File: src/rtl/ddr3_pattern_tester.sv
// Post-calibration DDR3 self-test: writes an LFSR pattern, reads it back, flags byte lanes.
// Optional second inverted-data pass under MEMTEST_INVERT_PASS_EN.
module ddr3_pattern_tester #(
    parameter int unsigned ADDR_W     = 22,
    parameter int unsigned TEST_WORDS = 1024,
    parameter logic [15:0] SEED       = 16'hA5C3,
    parameter int unsigned TIMEOUT    = 4096
) (
    input  logic              clk,
    input  logic              sys_resetn,
    input  logic              write_level_done,
    input  logic              read_calib_done,
    output logic              mem_req,
    output logic              mem_we,
    output logic [ADDR_W-1:0] mem_addr,
    output logic [15:0]       mem_wdata,
    input  logic              mem_ack,
    input  logic [15:0]       mem_rdata,
    input  logic              mem_rvalid,
    output logic              busy,
    output logic              test_done,
    output logic              fail_high,
    output logic              fail_low
);

    localparam int unsigned CW = ADDR_W + 1;
    localparam int unsigned WW = $clog2(TIMEOUT + 1);
    localparam logic [CW-1:0] LAST = CW'(TEST_WORDS - 1);
    localparam logic [WW-1:0] WD_LAST = WW'(TIMEOUT - 1);

    typedef enum logic [2:0] {
        S_IDLE,
        S_WRITE,
        S_READ,
        S_RWAIT,
        S_DONE
    } state_t;

    state_t        state_q, state_d;
    logic [CW-1:0] cnt_q, cnt_d;
    logic [15:0]   lfsr_q, lfsr_d;
    logic [WW-1:0] wdog_q, wdog_d;
    logic          fail_hi_q, fail_hi_d;
    logic          fail_lo_q, fail_lo_d;
    logic          done_q, done_d;
`ifdef MEMTEST_INVERT_PASS_EN
    logic          pass_q, pass_d;
`endif

    logic          init_ok;
    logic          req;
    logic          stall;
    logic          wd_expire;
    logic          last_word;
    logic [15:0]   lfsr_next;
    logic [15:0]   pat;

    assign init_ok   = write_level_done & read_calib_done;
    assign req       = (state_q == S_WRITE) || (state_q == S_READ);
    assign last_word = (cnt_q == LAST);
    assign lfsr_next = {lfsr_q[14:0],
                        lfsr_q[15] ^ lfsr_q[13] ^ lfsr_q[12] ^ lfsr_q[10]};
    assign stall     = (req && !mem_ack) ||
                       ((state_q == S_RWAIT) && !mem_rvalid);
    assign wd_expire = stall && (wdog_q == WD_LAST);

`ifdef MEMTEST_INVERT_PASS_EN
    assign pat = pass_q ? ~lfsr_q : lfsr_q;
`else
    assign pat = lfsr_q;
`endif

    always_ff @(posedge clk or negedge sys_resetn) begin
        if (!sys_resetn) begin
            state_q   <= S_IDLE;
            cnt_q     <= '0;
            lfsr_q    <= SEED;
            wdog_q    <= '0;
            fail_hi_q <= 1'b0;
            fail_lo_q <= 1'b0;
            done_q    <= 1'b0;
`ifdef MEMTEST_INVERT_PASS_EN
            pass_q    <= 1'b0;
`endif
        end else begin
            state_q   <= state_d;
            cnt_q     <= cnt_d;
            lfsr_q    <= lfsr_d;
            wdog_q    <= wdog_d;
            fail_hi_q <= fail_hi_d;
            fail_lo_q <= fail_lo_d;
            done_q    <= done_d;
`ifdef MEMTEST_INVERT_PASS_EN
            pass_q    <= pass_d;
`endif
        end
    end

    always_comb begin
        state_d   = state_q;
        cnt_d     = cnt_q;
        lfsr_d    = lfsr_q;
        wdog_d    = '0;
        fail_hi_d = fail_hi_q;
        fail_lo_d = fail_lo_q;
        done_d    = done_q;
`ifdef MEMTEST_INVERT_PASS_EN
        pass_d    = pass_q;
`endif
        if (!init_ok) begin
            // controller went back into reset: abandon and wait for retest
            state_d   = S_IDLE;
            cnt_d     = '0;
            lfsr_d    = SEED;
            fail_hi_d = 1'b0;
            fail_lo_d = 1'b0;
            done_d    = 1'b0;
`ifdef MEMTEST_INVERT_PASS_EN
            pass_d    = 1'b0;
`endif
        end else begin
            if (stall) begin
                wdog_d = wdog_q + 1'b1;
            end
            unique case (state_q)
                S_IDLE: begin
                    state_d   = S_WRITE;
                    cnt_d     = '0;
                    lfsr_d    = SEED;
                    fail_hi_d = 1'b0;
                    fail_lo_d = 1'b0;
                    done_d    = 1'b0;
`ifdef MEMTEST_INVERT_PASS_EN
                    pass_d    = 1'b0;
`endif
                end
                S_WRITE: begin
                    if (mem_ack) begin
                        cnt_d  = cnt_q + 1'b1;
                        lfsr_d = lfsr_next;
                        if (last_word) begin
                            cnt_d   = '0;
                            lfsr_d  = SEED;
                            state_d = S_READ;
                        end
                    end
                end
                S_READ: begin
                    if (mem_ack) begin
                        state_d = S_RWAIT;
                    end
                end
                S_RWAIT: begin
                    if (mem_rvalid) begin
                        fail_hi_d = fail_hi_q | (mem_rdata[15:8] != pat[15:8]);
                        fail_lo_d = fail_lo_q | (mem_rdata[7:0] != pat[7:0]);
                        cnt_d     = cnt_q + 1'b1;
                        lfsr_d    = lfsr_next;
                        state_d   = S_READ;
                        if (last_word) begin
`ifdef MEMTEST_INVERT_PASS_EN
                            if (!pass_q) begin
                                pass_d  = 1'b1;
                                cnt_d   = '0;
                                lfsr_d  = SEED;
                                state_d = S_WRITE;
                            end else begin
                                state_d = S_DONE;
                                done_d  = 1'b1;
                            end
`else
                            state_d = S_DONE;
                            done_d  = 1'b1;
`endif
                        end
                    end
                end
                S_DONE: begin
                    state_d = S_DONE;
                end
                default: begin
                    state_d = S_IDLE;
                end
            endcase
            if (wd_expire) begin
                fail_hi_d = 1'b1;
                fail_lo_d = 1'b1;
                done_d    = 1'b1;
                wdog_d    = '0;
                state_d   = S_DONE;
            end
        end
    end

    always_comb begin
        mem_req   = req;
        mem_we    = (state_q == S_WRITE);
        mem_addr  = req ? cnt_q[ADDR_W-1:0] : '0;
        mem_wdata = (state_q == S_WRITE) ? pat : 16'h0000;
        busy      = req || (state_q == S_RWAIT);
        test_done = done_q;
        fail_high = fail_hi_q;
        fail_low  = fail_lo_q;
    end

endmodule

File: config.mk
export PLATFORM = asap7
export DESIGN_NAME = ddr3_pattern_tester
export DESIGN_NICKNAME = d
export VERILOG_FILES = /design/src/rtl/ddr3_pattern_tester.sv
export SDC_FILE = /design/constraint.sdc
export NUM_CORES = 1
export LEC_CHECK = 0
export ABC_CLOCK_PERIOD_IN_PS = 318
export BUFFER_PORTS_ARGS = -buffer_cell BUFx2_ASAP7_75t_R
export CORE_MARGIN = 2.5
export CORE_UTILIZATION = 51
export CORNER = TC
export DETAILED_ROUTE_END_ITERATION = 8
export GPL_TIMING_DRIVEN = 0
export PLACE_DENSITY = 0.87
export REMOVE_ABC_BUFFERS = 1
export SETUP_SLACK_MARGIN = 15.0
export SLEW_MARGIN = 20
export SYNTH_ARGS = -nofsm -noshare
export SYNTH_HDL_FRONTEND = slang
export SYNTH_SLANG_ARGS = --single-unit
File: constraint.sdc
# times in ps, capacitances in fF
create_clock -name clk -period 318 [get_ports clk]
set_input_delay 15.9 -clock clk [delete_from_list [all_inputs] [get_ports clk]]
set_output_delay 15.9 -clock clk [all_outputs]
set_load 3 [all_outputs]
==> results.sh, run 1 <==
export IMPL_final_area_um2=66.2
export IMPL_path_clk_slew_ps=28
export IMPL_row_count=35
export IMPL_fmax_mhz=3090
export IMPL_synth_seq_cells=58
export IMPL_peakVddDrop_v=0.00196
export IMPL_fin_crit_sh_pct=102
export IMPL_start_util_pct=53.1
export IMPL_setup_viol=6
export IMPL_synth_comb_area_leader="simple AND/OR/NAND/NOR gates"
export IMPL_yosys_area_share_simple_pct=29.9
export IMPL_cts_tree="done"
export IMPL_synthAdderAreaFrac_pct=0
export IMPL_areaGrowthSynthToFinish_pct=36.6
export IMPL_worst_hold_slack_ps=18.4
export IMPL_die_x_um=14.7
export IMPL_grt_pass1_wl_um=1910
export IMPL_fin_setup_tns_ps=-20.7
export IMPL_hold_path_class="in2async"
export IMPL_num_vias=4066
export IMPL_syn_area_per_cell_um2=0.150
export IMPL_rsz0062_at_grt="true"
export IMPL_grt_pass1_vias=3646
export IMPL_antenna_cells=0
export IMPL_syn_inst=324
export IMPL_slew_violations=0
export IMPL_final_layout_size_suffix_gt1_share_pct=42.5
export IMPL_yosysMostFrequentCell="DFFASRHQNx1"
export IMPL_synth_common_cells="DFFASRHQNx1 (58), NOR2x1 (42), AND3x1 (35)"
export IMPL_root_buffer="BUFx2"
export IMPL_cts_sinks=58
export IMPL_ys_warnings_count=1
export IMPL_ys_seq_area_share_pct=45.4
export IMPL_yosys_area_top_type_share_pct=45.4
export IMPL_clock_latency_ps=62
export IMPL_die_h_um=14.7
export IMPL_maxSlewHeadroom_pct=78.1
export IMPL_synth_compound_area_share_pct=11.7
export IMPL_path_class="reg2reg"
export IMPL_grt_overflow_total=0
export IMPL_status="finished with violations"
export IMPL_grt_start_max_net_pins=24
export IMPL_critPathCaptureType="flip-flop"
export IMPL_synth_area_um2=48.5
export IMPL_worst_slack_ps=-5.28
export IMPL_htreeDepth=3
export IMPL_pre_cts_ws_ps=-129
export IMPL_cp_required_ps=363
export IMPL_die_area_um2=218
export IMPL_drt_pass1_iter_count=4
export IMPL_finalClockSkew_ps=5.80
export IMPL_yosys_top_cells_area="DFFASRHQNx1 (45%), XOR2x2 (8.3%), NOR2x1 (7.6%), AND3x1 (6.3%), NAND2x1 (4.0%)"
export IMPL_wl_um=1290
export IMPL_nets=532
export IMPL_critPathMaxFanout=5
export IMPL_violations="setup timing"
export IMPL_synth_flop_cell="DFFASRHQNx1"
export IMPL_hold_viol_final=0
export IMPL_cts_buffers=9
export IMPL_max_cap_viol_count=0
export IMPL_cp_start_kind="flip-flop"
export IMPL_fp_coreArea_um2=91.3
export IMPL_max_slew_worst_pin_slew_ps=69.9
export IMPL_routabilityCongestion=0.553
export IMPL_synth_xor_area_share_pct=8.94
export IMPL_grt_usage_pct=6.90
export IMPL_async_reset_ff_share_pct=100
export IMPL_dpl_cell_area_um2=57.0
export IMPL_drc_errors=0
export IMPL_viasPerCell=6.95
export IMPL_power_density_nw_per_um2=5360
export IMPL_ios=66
export IMPL_period_needed_ps=323
export IMPL_yosys_area_top_type="DFFASRHQNx1"
export IMPL_hpwl_um=769
export IMPL_worstPathArrival_ps=368
export IMPL_antenna_left=0
export IMPL_leakagePower_nw=59.0
export IMPL_port_buffers=65
export IMPL_drt_iter0_drc=119
export IMPL_yosysUniqueCellTypes=25
export IMPL_wire_per_inst_um=2.21
export IMPL_cts_buffer_depth=2
==> report_power, final <==
part | leakage [nW] | switching [mW] | internal (mW)
clock | 2.08 | 0.0758 | 0.0917
sequential | 8.69 | 0.00242 | 0.127
combinational | 48.3 | 0.0337 | 0.0242
==> placed cells by master, fill, tap and decap left out, drive strengths merged, types with 8 or more instances in the layout <==
| cell | count |
|---|---|
| AND4 | 8 |
| OR2 | 12 |
| NOR2 | 42 |
| OR3 | 19 |
| INV | 14 |
| NAND2 | 23 |
| OAI22 | 8 |
| AND2 | 12 |
| AND3 | 35 |
| DFFASRHQN | 58 |
| BUF | 145 |
| XOR2 | 25 |
| OR4 | 11 |
| AOI22 | 9 |
| OAI21 | 13 |
| TIEHI | 58 |
==> state kept, by name, summed over array words and instances, names as in the netlist <==
signal and count:
wdog_q 13, fail_low 1, lfsr_q 16, test_done 1
cnt_q 23, state_q 3, fail_high 1
==> stage by stage <==
stage / utilization, % / total power [mW] / cells
2_1_floorplan: - / 0.164 / 364
3_3_place_gp: 61.7 / 0.179 / 499
3_5_place_dp: 62.4 / 0.182 / 501
4_1_cts: 70.6 / 0.349 / 573
5_1_grt: 72.5 / 0.364 / 585
6_report: 72.5 / 0.355 / 585
==> worst max-delay path, stage by stage (launching register included) <==
cell	delay, ps
DFFASRHQNx1	66
OR4x2	52
OR3x1	39
OR3x1	45
OR4x1	49
XOR2x2	37
AND2x2	19
==> cell type report <==
class	count	area, um2
clock buffers	16	1.74
fillers	368	25.1
inverters	14	0.671
multi-input cells	240	25.9
flip-flops and latches	58	22.0
well taps	70	2.04
tie cells	58	2.54
repair buffers	129	11.4
==> routing by layer <==
layer | global-route usage (%) | up-vias | wire length [um]
M7 | 0 | - | 0
M6 | 0 | 0 | 0
M5 | 3.18 | 0 | 87
M4 | 2.13 | 74 | 173
M3 | 14.7 | 356 | 684
M2 | 13.5 | 2197 | 347
M1 | - | 1439 | -
==> path summary, 6_finish.rpt <==
kind,from,endpoint,slack [ps],cells after the start
max,cnt_q[0],cnt_q[16],-5,6
min,sys_resetn,wdog_q[0],18,5
max reg2reg,cnt_q[0],cnt_q[16],-5,6
min reg2reg,wdog_q[12],wdog_q[12],65,2
max in group asynchronous,sys_resetn,lfsr_q[8],260,5
min in group clk,read_calib_done,state_q[2],19,4
==> cell families (layout without fill, tap and decap cells) <==
| kind of cell | after synthesis | after routing |
|---|---|---|
| AO/OA/AOI/OAI | 46 | 46 |
| XOR/XNOR | 27 | 27 |
| buffers and inverters | 31 | 159 |
| flip-flops | 58 | 58 |
| other | 1 | 58 |
| AND/OR/NAND/NOR | 161 | 167 |
==> what timing repair did <==
action | in CTS | in global routing
pin swaps | 31 | 27
gates cloned | 5 | 1
setup buffers | 47 | 11
setup endpoints to repair | 94 | 91
resized for setup | 24 | 31
hold buffers | 5 | 2
endpoints found under the hold margin | 40 | 5
Power figures use the tool's default switching activity.
==> inputs of run 2 (changes only) <==
- PLACE_DENSITY: 0.87 -> 0.78
==> run 2 against run 1 <==
Against the previous run:
- global-route usage down 0.49 points
- routed wire length down 8.3%
- the run still ends with setup timing unresolved
- sequential power about the same
- die area unchanged
- clock skew up 0.051 ps
==> results.sh, run 2 (same netlist as run 1, synthesis figures left out) <==
export IMPL_finalClockSkew_ps=5.85
export IMPL_multiInputGateArea_um2=25.9
export IMPL_fp_coreArea_um2=91.3
export IMPL_max_slew_worst_pin_slew_ps=97.2
export IMPL_hpwl_um=788
export IMPL_path_clk_slew_ps=30
export IMPL_slew_violations=0
export IMPL_status="finished with violations"
export IMPL_drc_errors=0
export IMPL_nets=533
export IMPL_start_util_pct=53.1
export IMPL_die_h_um=14.7
export IMPL_largest_reg_flops=23
export IMPL_hold_viol_final=0
export IMPL_cts_sinks=58
export IMPL_cts_buffer_depth=2
export IMPL_die_area_um2=218
export IMPL_max_cap_viol_count=0
export IMPL_row_count=35
export IMPL_power_density_nw_per_um2=5170
export IMPL_routabilityCongestion=0.527
export IMPL_regToRegSetupSlack_ps=-15
export IMPL_critPathMaxFanout=7
export IMPL_htreeDepth=3
export IMPL_port_buffers=65
export IMPL_layout_common_cells="BUFx3 (67), BUFx2 (64), DFFASRHQNx1 (58), TIEHIx1 (58), NOR2x1 (42)"
export IMPL_wire_per_inst_um=2.03
export IMPL_path_class="reg2reg"
export IMPL_final_area_um2=66.0
export IMPL_grt_usage_pct=6.41
export IMPL_largestRegisters="cnt_q: 23 flops, lfsr_q: 16 flops, wdog_q: 13 flops"
export IMPL_worstPathArrival_ps=377
export IMPL_critPathCaptureType="flip-flop"
export IMPL_regToRegStartpoint="cnt_q[0]"
export IMPL_final_common_cell="BUFx3"
export IMPL_root_buffer="BUFx2"
export IMPL_setup_viol=12
export IMPL_maxSlewHeadroom_pct=69.6
export IMPL_leakagePower_nw=58.1
export IMPL_cp_start_kind="flip-flop"
export IMPL_grt_pass1_vias=3519
export IMPL_drt_iter0_drc=96
export IMPL_grt_pass1_wl_um=1800
export IMPL_regArea_um2=22.0
export IMPL_wl_um=1190
export IMPL_cts_tree="done"
export IMPL_fmax_mhz=3000
export IMPL_areaGrowthSynthToFinish_pct=36.2
export IMPL_rr_endpoint="cnt_q[16]"
export IMPL_fin_util_pct=72.2
export IMPL_violations="setup timing"
export IMPL_die_x_um=14.7
export IMPL_fill_cells=463
export IMPL_clock_latency_ps=61
export IMPL_hold_path_class="in2async"
export IMPL_drt_pass1_iter_count=4
export IMPL_period_needed_ps=333
export IMPL_antenna_left=0
export IMPL_cp_required_ps=362
export IMPL_cts_buffers=9
export IMPL_dpl_cell_area_um2=57.2
export IMPL_largest_register="cnt_q"
export IMPL_antenna_cells=0
export IMPL_fin_crit_sh_pct=105
export IMPL_ios=66
export IMPL_grt_overflow_total=0
export IMPL_final_layout_size_suffix_gt1_share_pct=42.1
export IMPL_grt_start_max_net_pins=21
export IMPL_num_vias=3932
export IMPL_viasPerCell=6.72
export IMPL_worst_slack_ps=-15.1
export IMPL_rsz0062_at_grt="true"
export IMPL_r2r_cells=6
export IMPL_peakVddDrop_v=0.00210
## run 2: how the worst max path moves through the flow
stage | from | slack [ps] | end | cells after the start
floorplan | state_q[2] | -80 | cnt_q[11] | 6
global placement | state_q[2] | -130 | cnt_q[3] | 5
detailed placement | state_q[2] | -132 | cnt_q[3] | 5
CTS | cnt_q[0] | -7 | cnt_q[16] | 6
global route | cnt_q[0] | -19 | cnt_q[16] | 6
finish | cnt_q[0] | -15 | cnt_q[16] | 6
## run 2: per-layer routing
layer / share of wire [%] / global-route usage [%] / wire length (um) / vias up
M7: 0 / 0 / 0 / -
M6: 0 / 0 / 0 / 0
M5: 5.9 / 2.36 / 70 / 0
M4: 13 / 3.01 / 155 / 57
M3: 51 / 13.4 / 606 / 306
M2: 30 / 12.4 / 354 / 2129
M1: - / - / - / 1440
## run 2: cell type report
cell class                      count  share of cell area [%]
Inverter                           14                   0.972
Tap cell                           70                    3.09
Sequential cell                    58                    33.3
Multi-Input combinational cell    241                    39.3
Clock inverter                      1                   0.110
Timing Repair Buffer              129                    17.2
Clock buffer                       14                    2.21
Tie cell                           58                    3.84
## run 2: timing repair
action,in CTS,in global routing
endpoints found under the setup margin,94,90
hold buffers,6,0
setup buffers,33,24
cloned,4,3
gates resized for setup,22,24
endpoints found under the hold margin,64,0
pin swaps,29,38
## run 2: report_power, final
group	switching, mW	leakage (nW)	internal [mW]	total [mW]
sequential	0.00203	8.69	0.127	0.129
clock	0.0761	1.78	0.0769	0.153
combinational	0.0336	47.6	0.0250	0.0586
## run 2: through the flow
stage | worst slack [ps] | total power [mW] | hold WS (ps) | std cells | TNS (ps)
2_1_floorplan | -80.3 | 0.164 | -10.8 | 364 | -1977
3_3_place_gp | -130 | 0.179 | 59.2 | 499 | -4114
3_5_place_dp | -132 | 0.183 | 31.7 | 502 | -4256
4_1_cts | -7.35 | 0.336 | 8.48 | 560 | -21.3
5_1_grt | -18.5 | 0.351 | 5.98 | 585 | -134
6_report | -15.1 | 0.341 | 8.61 | 585 | -46.3
## run 2: worst max-delay path, stage by stage, from the launching register on
cell,delay [ps]
DFFASRHQNx1,68
OR4x2,61
OR3x1,39
OR3x1,43
OR4x1,49
XOR2x2,37
AND2x2,19
==> inputs of run 3 (changes only) <==
- ABC_CLOCK_PERIOD_IN_PS: 318 -> 330
- CORE_UTILIZATION: 51 -> 57
- PLACE_DENSITY: 0.78 -> 0.82
- clock period: 318 -> 330 ps (I/O delays scaled with it)
==> run 3 against run 2 <==
Against the previous run:
- the flow now finishes without violations
- clock skew rose by 0.26 ps
- global-route usage rose by 0.32 points
- first-iteration DRC count fell by 10%
- power fell by 4.2%
- sequential share of layout area rose by 0.81 points
- maximum frequency rose by 2.7%
- final cell count fell by 2.2%
- critical path depth did not move
- via count fell by 1.7%
- sequential power fell by 3%
- largest power group unchanged
==> results.sh, run 3 (same netlist as run 1, synthesis figures left out) <==
export IMPL_status="finished clean"
export IMPL_layout_common_cells="BUFx2 (81), DFFASRHQNx1 (58), TIEHIx1 (58)"
export IMPL_path_class="reg2reg"
export IMPL_fp_coreArea_um2=81.8
export IMPL_grt_usage_pct=6.73
export IMPL_root_buffer="BUFx2"
export IMPL_fill_cells=398
export IMPL_maxSlewHeadroom_pct=67.1
export IMPL_max_slew_worst_pin_slew_ps=105
export IMPL_routabilityCongestion=0.515
export IMPL_hpwl_um=762
export IMPL_leakagePower_nw=54.3
export IMPL_wl_um=1160
export IMPL_drt_pass1_iter_count=3
export IMPL_critPathCaptureType="flip-flop"
export IMPL_final_common_cell="BUFx2"
export IMPL_cts_buffers=9
export IMPL_rsz0062_at_grt="true"
export IMPL_hold_depth=4
export IMPL_slew_violations=0
export IMPL_drt_iter0_drc=86
export IMPL_peakVddDrop_v=0.00192
export IMPL_largestRegisters="cnt_q: 23 flops, lfsr_q: 16 flops, wdog_q: 13 flops"
export IMPL_cts_sinks=58
export IMPL_die_area_um2=202
export IMPL_max_cap_viol_count=0
export IMPL_row_count=33
export IMPL_nets=523
export IMPL_fin_util_pct=78.8
export IMPL_fin_crit_sh_pct=98.3
export IMPL_num_vias=3867
export IMPL_cp_start_kind="flip-flop"
export IMPL_grt_pass1_vias=3453
export IMPL_grt_pass1_wl_um=1740
export IMPL_htreeDepth=3
export IMPL_power_density_nw_per_um2=5070
export IMPL_wire_per_inst_um=2.02
export IMPL_largest_register="cnt_q"
export IMPL_drc_errors=0
export IMPL_clock_latency_ps=63
export IMPL_cp_required_ps=378
export IMPL_multiInputGateArea_um2=25.7
export IMPL_hold_viol_final=0
export IMPL_fmax_mhz=3080
export IMPL_path_clk_slew_ps=32
export IMPL_grt_start_max_net_pins=27
export IMPL_antenna_cells=0
export IMPL_start_util_pct=59.3
export IMPL_die_x_um=14.2
export IMPL_hold_path_class="in2reg"
export IMPL_period_needed_ps=324
export IMPL_regToRegSetupSlack_ps=6
export IMPL_port_buffers=65
export IMPL_finalClockSkew_ps=6.11
export IMPL_cts_buffer_depth=2
export IMPL_die_h_um=14.2
export IMPL_areaGrowthSynthToFinish_pct=32.9
export IMPL_ios=66
export IMPL_antenna_left=0
export IMPL_r2r_cells=6
export IMPL_grt_overflow_total=0
export IMPL_critPathMaxFanout=5
export IMPL_viasPerCell=6.76
export IMPL_regArea_um2=22.0
export IMPL_final_layout_size_suffix_gt1_share_pct=40.5
export IMPL_cts_tree="done"
export IMPL_finalPower_mw=0.327
export IMPL_largest_reg_flops=23
export IMPL_setup_viol=0
export IMPL_worstPathArrival_ps=372
run 3: cell type report:
type,count,area share [%]
well taps,66,2.99
repair buffers,120,15.7
tie cells,58,3.94
clock buffers,13,2.04
multi-input cells,240,39.9
flip-flops and latches,58,34.1
clock inverters,3,0.362
inverters,14,0.996
run 3: final timing paths:
kind                         endpoint             from
setup / recovery            cnt_q[16]         cnt_q[0]
hold reg to reg             lfsr_q[2]        lfsr_q[1]
min in group asynchronous   lfsr_q[3]       sys_resetn
max in group asynchronous   lfsr_q[7]       sys_resetn
hold / removal             state_q[0]  read_calib_done
setup reg to reg            cnt_q[16]         cnt_q[0]
run 3: critical path, cell delays in order (launching register included):
cell	delay [ps]
DFFASRHQNx1	68
OR4x2	51
OR3x1	40
OR3x1	44
OR4x1	48
XOR2x2	38
AND2x2	19
run 3: timing repair:
action,in CTS,in global routing
endpoints found under the hold margin,64,21
pin swaps,13,13
gates cloned,4,2
hold buffers,6,1
endpoints found under the setup margin,94,38
setup buffers,38,8
gates resized for setup,15,6
run 3: layer usage:
layer | global-route usage, % | vias to the layer above | wire length, um
M5 | 2.71 | 0 | 64
M2 | 13.6 | 2062 | 359
M3 | 13.7 | 328 | 579
M4 | 2.76 | 54 | 153
M7 | 0 | - | 0
M1 | - | 1423 | -
M6 | 0 | 0 | 0
run 3: power breakdown:
part           switching, mW  total (mW)  leakage [nW]  internal (mW)
Combinational         0.0317      0.0538          43.8         0.0221
Clock                 0.0791       0.148          1.79         0.0692
Sequential           0.00198       0.125          8.69          0.123
Total                  0.113       0.327          54.3          0.214
run 3: metrics by stage:
step	area, um2	hold slack [ps]	worst slack, ps	TNS, ps	instances
floorplan	49.6	-10.2	-68.3	-1484	364
CTS	63.1	0.725	11.7	0	561
detailed placement	56.9	22.6	-115	-3233	497
finish	64.4	14.4	5.66	0	572
global placement	56.3	59.5	-114	-3233	495
global route	64.4	9.00	-0.423	-0.423	572
